[src/rtl/arb_rr4.sv]
// Four-way round-robin arbiter with a hold limit: an owner that keeps requesting
// is preempted after MAX_HOLD cycles if anyone else is waiting.
module arb_rr4 #(
  parameter int unsigned MAX_HOLD = 8
) (
  input  logic       clk,
  input  logic       rst_n,
  input  logic [3:0] req,
  output logic [3:0] gnt,
  output logic [1:0] gnt_id,
  output logic       busy,
  output logic       timeout
);

  // state | meaning
  // IDLE  | no owner, arbitrate on any request
  // GRANT | one owner holds the resource; gnt_id is the owner index
  typedef enum logic {IDLE, GRANT} state_t;

  localparam logic [3:0] MAX_CNT = 4'(MAX_HOLD);

  state_t     state;
  logic [1:0] ptr;
  logic [3:0] cnt;

  logic       win_found;
  logic [1:0] win_idx;
  logic [3:0] cand;
  logic [1:0] probe;

  // Owner bit is masked out so a preempted owner is skipped; on release it is
  // already zero, and in IDLE gnt is zero so all requesters compete.
  always_comb begin
    cand      = req & ~gnt;
    win_found = 1'b0;
    win_idx   = 2'd0;
    probe     = 2'd0;
    for (int i = 0; i < 4; i++) begin
      probe = ptr + 2'(i);
      if (!win_found && cand[probe]) begin
        win_found = 1'b1;
        win_idx   = probe;
      end
    end
  end

  always_ff @(posedge clk) begin
    if (!rst_n) begin
      state   <= IDLE;
      gnt     <= 4'b0000;
      gnt_id  <= 2'd0;
      busy    <= 1'b0;
      timeout <= 1'b0;
      cnt     <= 4'd0;
      ptr     <= 2'd0;
    end else begin
      timeout <= 1'b0;
      if (state == IDLE) begin
        if (win_found) begin
          state  <= GRANT;
          gnt    <= 4'b0001 << win_idx;
          gnt_id <= win_idx;
          busy   <= 1'b1;
          cnt    <= 4'd1;
          ptr    <= win_idx + 2'd1;
        end
      end else if (req[gnt_id]) begin
        if (cnt < MAX_CNT) begin
          cnt <= cnt + 4'd1;
        end else if (win_found) begin
          gnt     <= 4'b0001 << win_idx;
          gnt_id  <= win_idx;
          cnt     <= 4'd1;
          ptr     <= win_idx + 2'd1;
          timeout <= 1'b1;
        end
      end else if (win_found) begin
        gnt    <= 4'b0001 << win_idx;
        gnt_id <= win_idx;
        cnt    <= 4'd1;
        ptr    <= win_idx + 2'd1;
      end else begin
        state  <= IDLE;
        gnt    <= 4'b0000;
        gnt_id <= 2'd0;
        busy   <= 1'b0;
        cnt    <= 4'd0;
      end
    end
  end

endmodule

[config.mk]
export PLATFORM = asap7
export DESIGN_NAME = arb_rr4
export DESIGN_NICKNAME = d
export VERILOG_FILES = /design/src/rtl/arb_rr4.sv
export SDC_FILE = /design/constraint.sdc
export NUM_CORES = 1
export LEC_CHECK = 0
export BUFFER_PORTS_ARGS = -buffer_cell BUFx2_ASAP7_75t_R
export CAP_MARGIN = 15
export CELL_PAD_IN_SITES_DETAIL_PLACEMENT = 0
export CELL_PAD_IN_SITES_GLOBAL_PLACEMENT = 2
export CORE_MARGIN = 0.75
export CORE_UTILIZATION = 36
export CORNER = BC
export CTS_CLUSTER_DIAMETER = 10
export CTS_CLUSTER_SIZE = 28
export DETAILED_ROUTE_END_ITERATION = 10
export PLACE_DENSITY = 0.88
export SYNTH_ARGS = -nofsm -noshare
export SYNTH_HDL_FRONTEND = slang
export SYNTH_SLANG_ARGS = --single-unit
[constraint.sdc]
# times in ps, capacitances in fF
create_clock -name clk -period 245 [get_ports clk]
set_input_delay 0 -clock clk [delete_from_list [all_inputs] [get_ports clk]]
set_output_delay 0 -clock clk [all_outputs]
set_load 1 [all_outputs]
### After elaboration in Yosys (flattened, before gate mapping)

Index checks and enable logic that the tools add are counted.

* output and inout bits: 8
* bits in registers: 15
* input port bits: 6
* word-level logic and storage cells: 80

* reductions and logical operators: 9
* add/subtract/negate cells: 5
* multiplexer cells: 44
* $lt $le $gt $ge: 6
* equality and inequality tests: 3
* bitwise logic cells: 5
* shift operators: 1

Operators with widths (number)
* $mux W4: 9
* $mux W2: 13
* $mux W1: 17
* $lt A2 B3 Y1 const B: 5
* $bmux W1 S2: 5
* $add A2 B1 Y2 const B: 2
* $add A2 B2 Y2 const B: 2
* $add A4 B1 Y4 const B: 1
* $and A4 B4 Y4: 1
* $lt A4 B4 Y1 const B: 1
* $ne A2 B2 Y1 const B: 2
* $not A4 Y4: 1
* $reduce_or A4 Y1: 1
* $shl A1 B2 Y4 const A: 1
* $logic_and A1 B1 Y1: 3
* $logic_not A1 Y1: 3
* $ne A3 B3 Y1 const B: 1
* $not A1 Y1: 3
* $reduce_and A3 Y1: 1
* $reduce_bool A2 Y1: 1

### Longest topological paths before layout

Gate-level depths: netlist (run 1).

* depth after elaboration: 19
* mapped depth: 7
* mapped depth without buffers: 5

### Least setup slack after synthesis (run 1)

Ideal clock, no wire load.

* path type: reg-to-reg
* from: reg gnt_id[0]
* to: reg ptr[0]
* arrival: 182.8 ps
* data required time: 234.9 ps
* path buffers: 2
* library setup time: 10.1 ps
* clock period less this slack: 192.9 ps
* stages on the path, launching flop included: 8
* path slack: 52.1 ps
* cells stage by stage: DFFHQNx1 > NAND2x1 > OA211x2 > BUFx3 > OR4x2 > BUFx6f > AO21x1 > OA211x2

* longest elaborated chain between the ends: 4
* elaborated cells between the ends (all ways): 5
* classes of those cells: eq/ne: 1; mux: 4

Ends and longest elaborated chain
* from (decl): line 10 `output logic [1:0] gnt_id,`
* from (signal assigned): line 62 `gnt_id <= win_idx;`
* from (signal assigned): line 72 `gnt_id <= win_idx;`
* from (signal assigned): line 79 `gnt_id <= win_idx;`
* $bmux W1 S2 (*): line 67 `end else if (req[gnt_id]) begin`
* $mux W1 (implied by the code) (*): line 67
* $mux W2: line 67
* $mux W2: line 58 `if (state == IDLE) begin`
* to (signal assigned): line 65 `ptr <= win_idx + 2'd1;`
* to (signal assigned): line 74 `ptr <= win_idx + 2'd1;`
* to (signal assigned): line 81 `ptr <= win_idx + 2'd1;`
* to (decl): line 23 `logic [1:0] ptr;`

Mark *: on every way between the ends. The rest lies on a longest branch, timed or not. The select of a mux whose other input is x is not followed.
A chain may end at the register's enable or synchronous reset.

### Worst setup path after layout (run 1)

* from: reg gnt_id[0]
* to: reg cnt[0]

* longest elaborated chain between the ends: 4

Ends and longest elaborated chain
* $bmux W1 S2: line 67
* $mux W1 (implied by the code): line 67
* $mux W4: line 67
* $mux W4: line 58
* to (signal assigned): line 69 `cnt <= cnt + 4'd1;`
* to (decl): line 24 `logic [3:0] cnt;`

Every way passes these cells. The select of a mux whose other input is x is not followed.

==> results.md, run 1 <==
Outcome:
- The flow ran to the end, and the final reports show no timing, DRC or antenna violations.

Yosys:
- Counting every instance in the synthesized netlist gives 107.
- The synthesized netlist net count is around 110.
- After synthesis, the netlist uses 32 different library cells.
- Averaged over all synthesized cells, the footprint is about 0.13 µm².
- The flop and latch count out of synthesis is 15.
- Summing every instance area after synthesis gives 13.53 µm².
- For this run, the number of Yosys warnings is 1.
- Of the synthesized area, sequential elements account for between 30% and 40%.

STA:
- The fraction of the cycle the final worst path needs is between 70% and 80%.
- The count of final max-slew check failures is 0.
- The clock arrives with between 3 and 4 ps of skew.
- The final-layout setup total negative slack is 0 ps.
- The slew at the pin closest to its max-slew limit is ~58 ps.
- The top achievable clock speed is about 5300 MHz.
- The final count of hold timing violations is 0.
- Counting I/O delays and the setup requirement, the final critical path takes ~190 ps.
- Setup violations remaining at the end of the flow were counted as 0.
- Setup repair after global routing left no endpoint under its margin.
- The normalized max-slew margin is 81.75%.

Setup path:
- The critical path startpoint category is a flop.
- By instance count, the cell type seen most on the critical path is OA211x2_ASAP7_75t_R.
- Counting cells, the worst reg-to-reg path comes to 5.
- The setup check on the worst reg-to-reg path leaves a slack of just under 60 ps.
- By startpoint and endpoint, the worst setup path is classified as reg -> reg.
- The signal on the critical path passes through NAND2x1 > OA211x2 > OR4x2 > NAND3x1 > OA211x2.
- The endpoint arrival time on the critical path is 213 ps.
- STA classifies the critical path endpoint as a flop.
- The maximum fanout count along the critical path is 11.
- The largest incremental delay on the critical path is 51 ps.
- In this run the critical register-to-register path is launched from gnt_id[0].
- In this run the critical register-to-register path is captured at cnt[0].
- The largest individual stage delay along the critical path comes from the cell DFFHQNx1_ASAP7_75t_R.
- Data on the critical path is required at its endpoint by between 200 and 300 ps.
- The count of buffer and inverter cells on the critical path is 0.
- Broken down by cell family, the worst path's largest delay share belongs to simple AND/OR/NAND/NOR gates.

Floorplan:
- The initialized floorplan defines 22 standard-cell rows.
- The top-level port count is 14.
- The initial utilization of the core area, before any placement, comes to between 30% and 40%.
- The area of the core region is roughly 36 µm².
- The die width is between 7 and 8 µm.
- The die covers roughly 58 µm².
- In this run the vertical extent of the chip is 7.630 µm.

Pwr:
- IR analysis of the VDD net gives a maximum drop of about 5700 µV.
- In this run the power density over the cells is around 28000 nW/µm².
- In this run the static leakage power is 9.234 nW.

Clock network:
- The later pin in the worst-skew pair is clocked with a latency of about 33 ps.
- The H-tree depth is 1.
- The clock slew seen by the registers of the worst setup and hold paths is roughly 23 ps.
- The CTS tree is built.
- The clock sink count is 15.
- Counting the buffers created by CTS gives 3.
- The cell at the root of the clock tree is BUFx2_ASAP7_75t_R.
- The clock passes through at most 2 buffers.

Place:
- The cell count after placement is 160.
- Once detailed placement completed, the half-perimeter wirelength came to approximately 200 µm.
- The final weighted congestion in routability-driven placement is just over 0.5.
- The number of buffers added on ports is 13.

Layout:
- The number of antenna diodes in the final layout is 0.
- The count of nets after finishing is 128.
- Of the cells placed in the final design, the portion with a size suffix greater than 1 is about two fifths.
- Counting the fill cells in the layout gives about 190.
- The area growth from synthesis to layout is 17.03%.
- The final instance count without filler cells is between 150 and 200.

Min path:
- For hold timing, the worst endpoint is cnt[2].
- The startpoint identified for the worst hold timing path is rst_n.
- The class of the worst hold path is in -> reg.
- The worst hold path was traced through 3 stages.

Global route:
- The first global-routing pass estimated roughly 450 µm of wire.
- The total grt overflow is 0.
- The via count of the first global-routing pass was 968.
- Entering global routing, the biggest net connects 15 pins.
- The combined global-route utilization of all metal layers is slightly above 6%.

Routing:
- The total detailed-routing wirelength is ~260 µm.
- The wire length on M2 is between 100 and 150 µm.
- The number of vias in the routed layout is 1001.
- The per-cell via count in the routed design is 6.067.
- Summed over all nets, wire length on M4 after detailed routing comes to about 22 µm.
- The first detailed-routing pass took 2 iterations.
- The count of antenna-violating nets left after detailed routing is 0.
- The M3 wire length is approximately 120 µm.
- In the routed design, unresolved DRC markers number 0.
- The count of routing violations after the opening detailed-route iteration is 23.
- The routed length per instance is approximately 1.6 µm.
- The uppermost signal routing layer after detailed routing is M5.

Run:
- The max-cap check violation count is 0.
-- cells by family (layout without fill, tap and decap cells) --
group                     Yosys count  in the layout  share of synthesized area [%]
and+or+nand+nor                    42             42                          31.14
xor gates and xnor gates            2              2                          2.371
buffers and inverters              19             33                          8.513
DFF                                15             15                          32.33
AOI/OAI and AO/OA                  29             29                          25.65
-- worst max path at each step --
stage / endpoint / cells past startpoint / slack [ps] / from
CTS: cnt[0] / 5 / 58 / gnt_id[0]
global route: cnt[0] / 5 / 53 / gnt_id[0]
floorplan: ptr[0] / 7 / 52 / gnt_id[0]
finish: cnt[0] / 5 / 58 / gnt_id[0]
global placement: cnt[0] / 5 / 57 / gnt_id[0]
detailed placement: ptr[0] / 5 / 55 / gnt_id[0]
-- cell usage after synthesis, drive strengths merged --
master / instances / area share, %
AND2: 5 / 3.2
AO21: 5 / 3.2
AOI221: 1 / 1.5
DFFHQN: 15 / 32
NOR2: 1 / 0.65
AND5: 1 / 0.86
INV: 15 / 5.2
OR3: 8 / 5.4
OR4: 1 / 0.86
OAI21: 2 / 1.7
NAND3: 1 / 1.2
AND4: 6 / 4.6
AO32: 2 / 1.7
AOI211: 1 / 1.3
OA21: 8 / 6.0
AO31: 1 / 1.7
NOR3: 3 / 3.6
BUF: 4 / 3.3
OR2: 1 / 0.86
AND3: 8 / 5.2
XNOR2: 2 / 2.4
OA211: 5 / 4.3
AOI22: 2 / 2.2
OR5: 1 / 0.86
AOI21: 1 / 0.86
AO33: 1 / 1.1
NAND2: 6 / 3.9
-- state kept, by name (all words and copies together), names as in the netlist --
register,cells
cnt,4
gnt,4
gnt_id,2
ptr,2
busy,1
state,1
timeout,1
-- where the power goes --
group | internal (mW) | leakage (nW) | switching (mW)
clock network | 0.0440 | 0.359 | 0.0327
logic | 0.113 | 6.46 | 0.0989
registers | 0.129 | 2.42 | 0.0288
total | 0.286 | 9.23 | 0.160
-- tightest hold or removal path: stages --
cell,delay (ps)
BUFx2_ASAP7_75t_R,10
BUFx2_ASAP7_75t_R,22
OA21x2_ASAP7_75t_R,17
-- cell usage in the layout (no fill, tap or decap), types with 2 or more instances in the layout --
cell type / count
OA211x2_ASAP7_75t_R: 5
AO32x1_ASAP7_75t_R: 2
AND3x1_ASAP7_75t_R: 8
NAND2x1_ASAP7_75t_R: 6
OR3x1_ASAP7_75t_R: 6
AND2x2_ASAP7_75t_R: 5
XNOR2x2_ASAP7_75t_R: 2
NOR3x1_ASAP7_75t_R: 3
INVx1_ASAP7_75t_R: 14
AOI22x1_ASAP7_75t_R: 2
AO21x1_ASAP7_75t_R: 5
OAI21x1_ASAP7_75t_R: 2
OA21x2_ASAP7_75t_R: 8
BUFx2_ASAP7_75t_R: 17
AND4x1_ASAP7_75t_R: 5
OR3x2_ASAP7_75t_R: 2
DFFHQNx1_ASAP7_75t_R: 15
-- cell type report --
class / count / area, µm² / area share, %
Sequential cell: 15 / 4.374 / 27.62
Timing Repair Buffer: 14 / 1.021 / 6.446
Inverter: 15 / 0.6998 / 4.420
Tap cell: 44 / 1.283 / 8.103
Clock buffer: 4 / 0.4520 / 2.855
Multi-Input combinational cell: 73 / 8.004 / 50.55
-- metrics by stage --
stage / total power [mW] / utilization [%] / cell area [µm²] / hold WS [ps] / setup WS, ps
after global placement: 0.3713 / 42.24 / 15.31 / 29.37 / 56.92
after CTS: 0.4473 / 43.68 / 15.83 / 3.492 / 58.35
after floorplan: 0.3499 / - / 13.53 / 1.808 / 52.10
after detailed placement: 0.3725 / 42.24 / 15.31 / 29.11 / 54.53
after global routing: 0.4647 / 43.68 / 15.83 / 3.286 / 52.84
final: 0.4461 / 43.68 / 15.83 / 3.493 / 57.70
-- metal layers --
layer | vias to the layer above | global-route usage [%]
M1 | 416 | -
M2 | 528 | 13.69
M3 | 52 | 11.87
M4 | 5 | 2.584
M5 | 0 | 1.062
M6 | 0 | 0
M7 | - | 0
-- timing repair --
action,CTS,global route
hold buffers,1,0
setup buffers,0,0
gates resized for setup,0,0
endpoints found under the hold margin,12,0
endpoints found under the setup margin,0,0
Note: power is estimated with default switching activity, not from simulation.
==> run 2: changes to the inputs <==
clock period = 190 ps   (was 245 ps; I/O delays follow)
==> run 2 against run 1 <==
Net effect: first-iteration DRC count increased by 30%; clock power increased by 29%; wire length increased by 3.1%; combinational power increased by 33%; largest power group unchanged; design area increased by 1.7%; largest cell class unchanged; clock skew decreased by 0.85 ps; hold slack improved by 1.7 ps.
==> results.md, run 2 (same netlist as run 1, synthesis figures left out) <==
Floorplan:
- The die width is 7.630 µm (unchanged).
- The top-level port count was 14 (unchanged).
- The die outline height is 7.630 µm (unchanged).
- The placement row count was 22 (unchanged).
- The area of the die is 58.22 µm² (unchanged).
- The area of the core region is 36.25 µm² (unchanged).
- The initial core utilization is 37.33% (unchanged).

Routing:
- The M4 wirelength from detailed routing was 18 µm (was 22 µm).
- The count of TritonRoute iterations in the first routing pass is 2 (unchanged).
- The count of antenna-violating nets left after detailed routing came to 0 (unchanged).
- The count of routing violations after the opening detailed-route iteration came to 30 (was 23).
- The wire length on M2 is 109 µm (was 110 µm).
- The per-cell via count in the routed design is 6.405 (was 6.067).
- The number of remaining DRC errors came to 0 (unchanged).
- The number of vias in the routed layout was 1076 (was 1001).
- The total detailed-routing wirelength is 267 µm (was 259 µm).
- The M3 wire length is 133 µm (was 122 µm).
- The routed length per instance is 1.589 µm (was 1.570 µm).

STA:
- The top achievable clock speed is 5573 MHz (was 5339 MHz).
- Unrepaired setup endpoints after global routing: no (unchanged).
- The final-layout setup total negative slack came to 0 ps (unchanged).
- The normalized max-slew margin is 81.51% (was 81.75%).
- The final count of hold timing violations was 0 (unchanged).
- The setup violation total in the final timing report came to 0 (unchanged).
- The slew at the pin closest to its max-slew limit was 59.17 ps (was 58.39 ps).
- The fraction of the cycle the final worst path needs is 94.44% (was 76.45%).
- The worst hold margin is 5.227 ps (was 3.493 ps).
- The clock period minus final worst setup slack is 179.4 ps (was 187.3 ps).
- The count of final max-slew check failures is 0 (unchanged).
- The worst clock skew is 2.174 ps (was 3.026 ps).

Pwr:
- The part of the total power dissipated in combinational logic was 48.3% (was 47.5%).
- The internal power is 374.7 µW (was 285.7 µW).
- The worst supply voltage drop on vdd was 7431 µV (was 5688 µV).
- The net switching component of the power is 209.3 µW (was 160.4 µW).
- The leakage power summed over all cells is 9.490 nW (was 9.234 nW).
- The part of the total power dissipated in the clock network was 17.0% (was 17.2%).
- The sequential share of power is 34.8% (was 35.3%).
- The ratio of total power to cell area is 36280 nW/µm² (was 28180 nW/µm²).
- The switching share of total power is 35.84% (was 35.95%).

Global route:
- The wire length of the first global-routing pass is 440 µm (was 448 µm).
- The total grt overflow is 0 (unchanged).
- The largest net degree at the start of global routing is 15 (unchanged).
- The via count of the first global-routing pass is 999 (was 968).
- The combined global-route utilization of all metal layers is 6.044% (was 6.031%).

Place:
- The final weighted congestion in routability-driven placement is 0.4855 (was 0.5034).
- The number of buffers added on ports is 13 (unchanged).
- The placed wire-length estimate is 201.2 µm (was 199.5 µm).

Clock network:
- The clock slew seen by the registers of the worst setup and hold paths is 22 ps (was 23 ps).
- The total CTS buffers is 3 (unchanged).
- The worst-case clock buffer depth was 2 (unchanged).
- The number of post-CTS setup repair buffers is 0 (unchanged).
- The number of hold buffers added after cts came to 1 (unchanged).
- The clock latency on the worst-skew pair came to 33 ps (about the same).
- The clock sink count is 15 (unchanged).
- The count of cells resized by post-cts repair is 0 (unchanged).
- The CTS tree is built (unchanged).
- The H-tree depth is 1 (unchanged).
- The cell at the root of the clock tree is BUFx2_ASAP7_75t_R (unchanged).

Layout:
- The share of post-route cells with drive strength above 1 came to 39.52% (was 38.02%).
- The count of nets after finishing came to 131 (was 128).
- The antenna diode count is 0 (unchanged).
- The most common cell after layout, fill and taps aside is BUFx2_ASAP7_75t_R (unchanged).
- The area growth from synthesis to layout is 18.97% (was 17.03%).
- Commonest non-fill, non-tap cells in the layout: 17 x BUFx2_ASAP7_75t_R, 15 x DFFHQNx1_ASAP7_75t_R, 14 x INVx1_ASAP7_75t_R, 8 x OA21x2_ASAP7_75t_R, 8 x AND3x1_ASAP7_75t_R (unchanged).
- The fill cell instance count of the final layout was 190 (was 188).
- Biggest regs: cnt: 4 flops, gnt: 4 flops (unchanged).
- The multi-input combinational cell area was 8.004 µm² (unchanged).
- The combined flip-flop and latch cell area came to 4.374 µm² (unchanged).

Setup path:
- The kind of capture point of the worst setup path was a flop (unchanged).
- The maximum fanout count along the critical path came to 11 (unchanged).
- The endpoint arrival time on the critical path is 212 ps (was 213 ps).
- The critical path startpoint category is a flop (unchanged).
- The critical path start-end classification is reg -> reg (unchanged).
- The required time at the worst-slack endpoint is 222 ps (was 271 ps).

Outcome:
- Run status: complete, no violations (unchanged).

Min path:
- The class of the worst hold path is in -> reg (unchanged).

Run:
- The max-cap check violation count is 0 (unchanged).
[run 2: routing by layer]
layer | global-route usage, % | share of wire (%)
M2 | 13.25 | 41
M3 | 12.21 | 50
M4 | 1.866 | 6.7
M5 | 1.973 | 1.9
M6 | 0 | 0
M7 | 0 | 0
[run 2: area by class of cell]
cell class              instances  share of cell area (%)
flip-flops and latches         15                   27.17
multi-input cells              73                   49.73
clock buffers                   4                   2.808
repair buffers                 17                   7.971
inverters                      15                   4.348
well taps                      44                   7.971
[run 2: path summary, 6_finish.rpt]
check                           slack, ps  endpoint  cells past startpoint      start
worst min-delay path                    5    cnt[2]                      3      rst_n
worst max register to register         11    gnt[2]                      5  gnt_id[0]
worst min register to register         46      busy                      1       busy
worst max-delay path                   11    gnt[2]                      5  gnt_id[0]
[run 2: per-stage QoR]
stage / instance area [µm²] / power [mW] / setup slack, ps / cells / utilization [%]
detailed placement: 15.57 / 0.4891 / 7.661 / 163 / 42.96
CTS: 16.10 / 0.5854 / 10.69 / 168 / 44.41
floorplan: 13.59 / 0.4554 / -1.312 / 107 / -
global placement: 15.57 / 0.4871 / 10.69 / 163 / 42.96
global route: 16.10 / 0.6054 / 6.028 / 168 / 44.41
finish: 16.10 / 0.5839 / 10.56 / 168 / 44.41
[run 2: power by group through the flow]
stage               Clock [mW]  Sequential (mW)  Combinational, mW
floorplan                    0            0.203              0.252
detailed placement           0            0.208              0.281
finish                  0.0992            0.203              0.282
CTS                     0.0996            0.203              0.282
global placement             0            0.208              0.279
global route             0.104            0.206              0.295
[run 2: critical path, cell delays in order (launching register included)]
cell and delay [ps]:
DFFHQNx1_ASAP7_75t_R 51, NAND2x1_ASAP7_75t_R 8, OA211x2_ASAP7_75t_R 27, OR4x2_ASAP7_75t_R 45, AO33x2_ASAP7_75t_R 33, AND2x2_ASAP7_75t_R 14
==> run 3: changes to the inputs <==
ABC_CLOCK_PERIOD_IN_PS = 190   (was default)
PLACE_DENSITY = 0.8   (was 0.88)
==> run 3 against run 2 <==
Net effect: hold slack improved by 0.76 ps; largest power group unchanged; cell count unchanged; highest routed layer unchanged; non-clock buffer count unchanged; sequential share of layout area increased by 0.27 points; combinational power about the same; flip-flop and latch count unchanged.
==> results.md, run 3 (same netlist as run 1, synthesis figures left out) <==
Outcome:
- Run status: complete, no violations (unchanged).

Clock network:
- The cell at the root of the clock tree is BUFx2_ASAP7_75t_R (unchanged).
- The CTS tree is built (unchanged).
- The count of cells resized by post-cts repair is 0 (unchanged).
- The worst-case clock buffer depth is 2 (unchanged).
- The H-tree depth is 1 (unchanged).
- The total CTS buffers is 3 (unchanged).
- The clock sink count was 15 (unchanged).
- The clock slew seen by the registers of the worst setup and hold paths is 21 ps (was 22 ps).
- The clock latency on the worst-skew pair is 32 ps (was 33 ps).

Setup path:
- The critical path startpoint category is a flop (unchanged).
- The maximum fanout count along the critical path is 11 (unchanged).
- The critical path start-end classification is reg -> reg (unchanged).
- The end of the worst register-to-register path was cnt[0] (was gnt[2]).
- The launch point of the critical path is gnt_id[0] (unchanged).
- The worst setup path endpoint was cnt[0] (was gnt[2]).
- The required time at the worst-slack endpoint is 214 ps (was 222 ps).
- The critical register-to-register path startpoint is gnt_id[0] (unchanged).
- The worst reg2reg path depth is 5 (unchanged).
- The kind of capture point of the worst setup path is a flop (unchanged).
- The worst-case register-to-register setup slack is 9 ps (was 11 ps).
- The endpoint arrival time on the critical path is 205 ps (was 212 ps).

Routing:
- The count of TritonRoute iterations in the first routing pass is 2 (unchanged).
- The M3 wire length is 133 µm (unchanged).
- The routed length per instance came to 1.583 µm (was 1.589 µm).
- The count of antenna-violating nets left after detailed routing is 0 (unchanged).
- The number of vias in the routed layout is 1032 (was 1076).
- The total detailed-routing wirelength is 266 µm (was 267 µm).
- The wire length on M2 is 111 µm (was 109 µm).
- The count of routing violations after the opening detailed-route iteration is 26 (was 30).
- The per-cell via count in the routed design was 6.143 (was 6.405).
- The M4 wirelength from detailed routing is 18 µm (unchanged).
- The number of remaining DRC errors is 0 (unchanged).

Floorplan:
- The initial core utilization was 37.33% (unchanged).
- The area of the die is 58.22 µm² (unchanged).
- The die outline height is 7.630 µm (unchanged).
- The die width is 7.630 µm (unchanged).
- The top-level port count is 14 (unchanged).
- The area of the core region is 36.25 µm² (unchanged).
- The placement row count is 22 (unchanged).

Pwr:
- The worst supply voltage drop on vdd is 6189 µV (was 7431 µV).
- The leakage power summed over all cells was 9.305 nW (was 9.490 nW).
- The post-layout total power is 552.3 µW (was 583.9 µW).
- The ratio of total power to cell area is 34660 nW/µm² (was 36280 nW/µm²).

Global route:
- The largest net degree at the start of global routing is 15 (unchanged).
- The wire length of the first global-routing pass is 434 µm (was 440 µm).
- The via count of the first global-routing pass came to 1003 (was 999).
- The combined global-route utilization of all metal layers was 5.935% (was 6.044%).
- The total grt overflow is 0 (unchanged).

STA:
- The setup violation total in the final timing report is 0 (unchanged).
- The clock period minus final worst setup slack was 180.7 ps (was 179.4 ps).
- The slew at the pin closest to its max-slew limit is 58.32 ps (was 59.17 ps).
- The normalized max-slew margin is 81.78% (was 81.51%).
- The worst setup slack after layout came to 9.332 ps (was 10.56 ps).
- The worst clock skew came to 2.652 ps (was 2.174 ps).
- The worst hold margin came to 5.984 ps (was 5.227 ps).
- The fraction of the cycle the final worst path needs is 95.09% (was 94.44%).
- The top achievable clock speed was 5535 MHz (was 5573 MHz).
- The final count of hold timing violations is 0 (unchanged).
- Unrepaired setup endpoints after global routing: no (unchanged).
- The final-layout setup total negative slack is 0 ps (unchanged).
- The count of final max-slew check failures came to 0 (unchanged).

Place:
- The post-placement cell area is 15.57 µm² (unchanged).
- The final weighted congestion in routability-driven placement is 0.4925 (was 0.4855).
- The number of buffers added on ports was 13 (unchanged).
- The placed wire-length estimate is 194.6 µm (was 201.2 µm).
- The setup slack after placement is 8.266 ps (was 7.661 ps).
- The cell count after placement is 163 (unchanged).

Layout:
- The share of post-route cells with drive strength above 1 was 39.52% (unchanged).
- The count of nets after finishing is 131 (unchanged).
- The final design area excluding fillers is 15.94 µm² (was 16.10 µm²).
- Biggest regs: cnt: 4 flops, gnt: 4 flops (unchanged).
- The most common cell after layout, fill and taps aside is BUFx2_ASAP7_75t_R (unchanged).
- The core occupancy in the finished layout was 43.97% (was 44.41%).
- The fill cell instance count of the final layout is 192 (was 190).
- The final instance count without filler cells is 168 (unchanged).
- Commonest non-fill, non-tap cells in the layout: 18 x BUFx2_ASAP7_75t_R, 15 x DFFHQNx1_ASAP7_75t_R, 14 x INVx1_ASAP7_75t_R, 8 x OA21x2_ASAP7_75t_R, 8 x AND3x1_ASAP7_75t_R (was 17 x BUFx2_ASAP7_75t_R, 15 x DFFHQNx1_ASAP7_75t_R, 14 x INVx1_ASAP7_75t_R, 8 x OA21x2_ASAP7_75t_R, 8 x AND3x1_ASAP7_75t_R).
- The antenna diode count was 0 (unchanged).
- The area growth from synthesis to layout came to 17.78% (was 18.97%).

Min path:
- The cell count of the worst hold path is 3 (unchanged).
- The class of the worst hold path is in -> reg (unchanged).

Run:
- The max-cap check violation count was 0 (unchanged).
[run 3: changes by cell type in the layout (fill, tap and decap cells not counted)]
cell,before,now
BUFx2_ASAP7_75t_R,17,18
BUFx12_ASAP7_75t_R,1,0
[run 3: layout make-up]
class	instances	area, µm²	share of cell area (%)
multi-input combinational	73	8.004	50.23
tap	44	1.283	8.051
clock buffer	4	0.2916	1.830
inverter	15	0.6998	4.392
timing repair buffer	17	1.283	8.051
sequential	15	4.374	27.45
[run 3: worst max-delay path, cell delays in order, from the launching register on]
cell and delay (ps):
DFFHQNx1_ASAP7_75t_R 51, NAND2x1_ASAP7_75t_R 8, OA211x2_ASAP7_75t_R 27, OR4x2_ASAP7_75t_R 46, NAND3x1_ASAP7_75t_R 19, OA211x2_ASAP7_75t_R 21
[run 3: power by group]
group	switching (mW)	internal, mW
clock network	0.0391	0.0281
logic	0.130	0.152
registers	0.0374	0.166
total	0.206	0.346
[run 3: worst min-delay path by stage]
stage | endpoint | from | slack (ps)
detailed placement | timeout | rst_n | 30
global route | gnt[0] | rst_n | 7
global placement | timeout | rst_n | 30
finish | gnt[3] | rst_n | 6
floorplan | cnt[1] | rst_n | 2
CTS | timeout | rst_n | 6
[run 3: repair_timing]
item | in CTS | in global routing
setup buffers | 0 | 0
hold endpoints to repair | 12 | 0
hold buffers | 1 | 0
[run 3: per-layer routing]
layer / global-route usage, % / share of wire, % / vias up
M6: 0 / 0 / 0
M7: 0 / 0 / -
M4: 2.513 / 6.8 / 6
M1: - / - / 422
M5: 0.8346 / 1.1 / 0
M2: 12.59 / 42 / 566
M3: 12.65 / 50 / 38
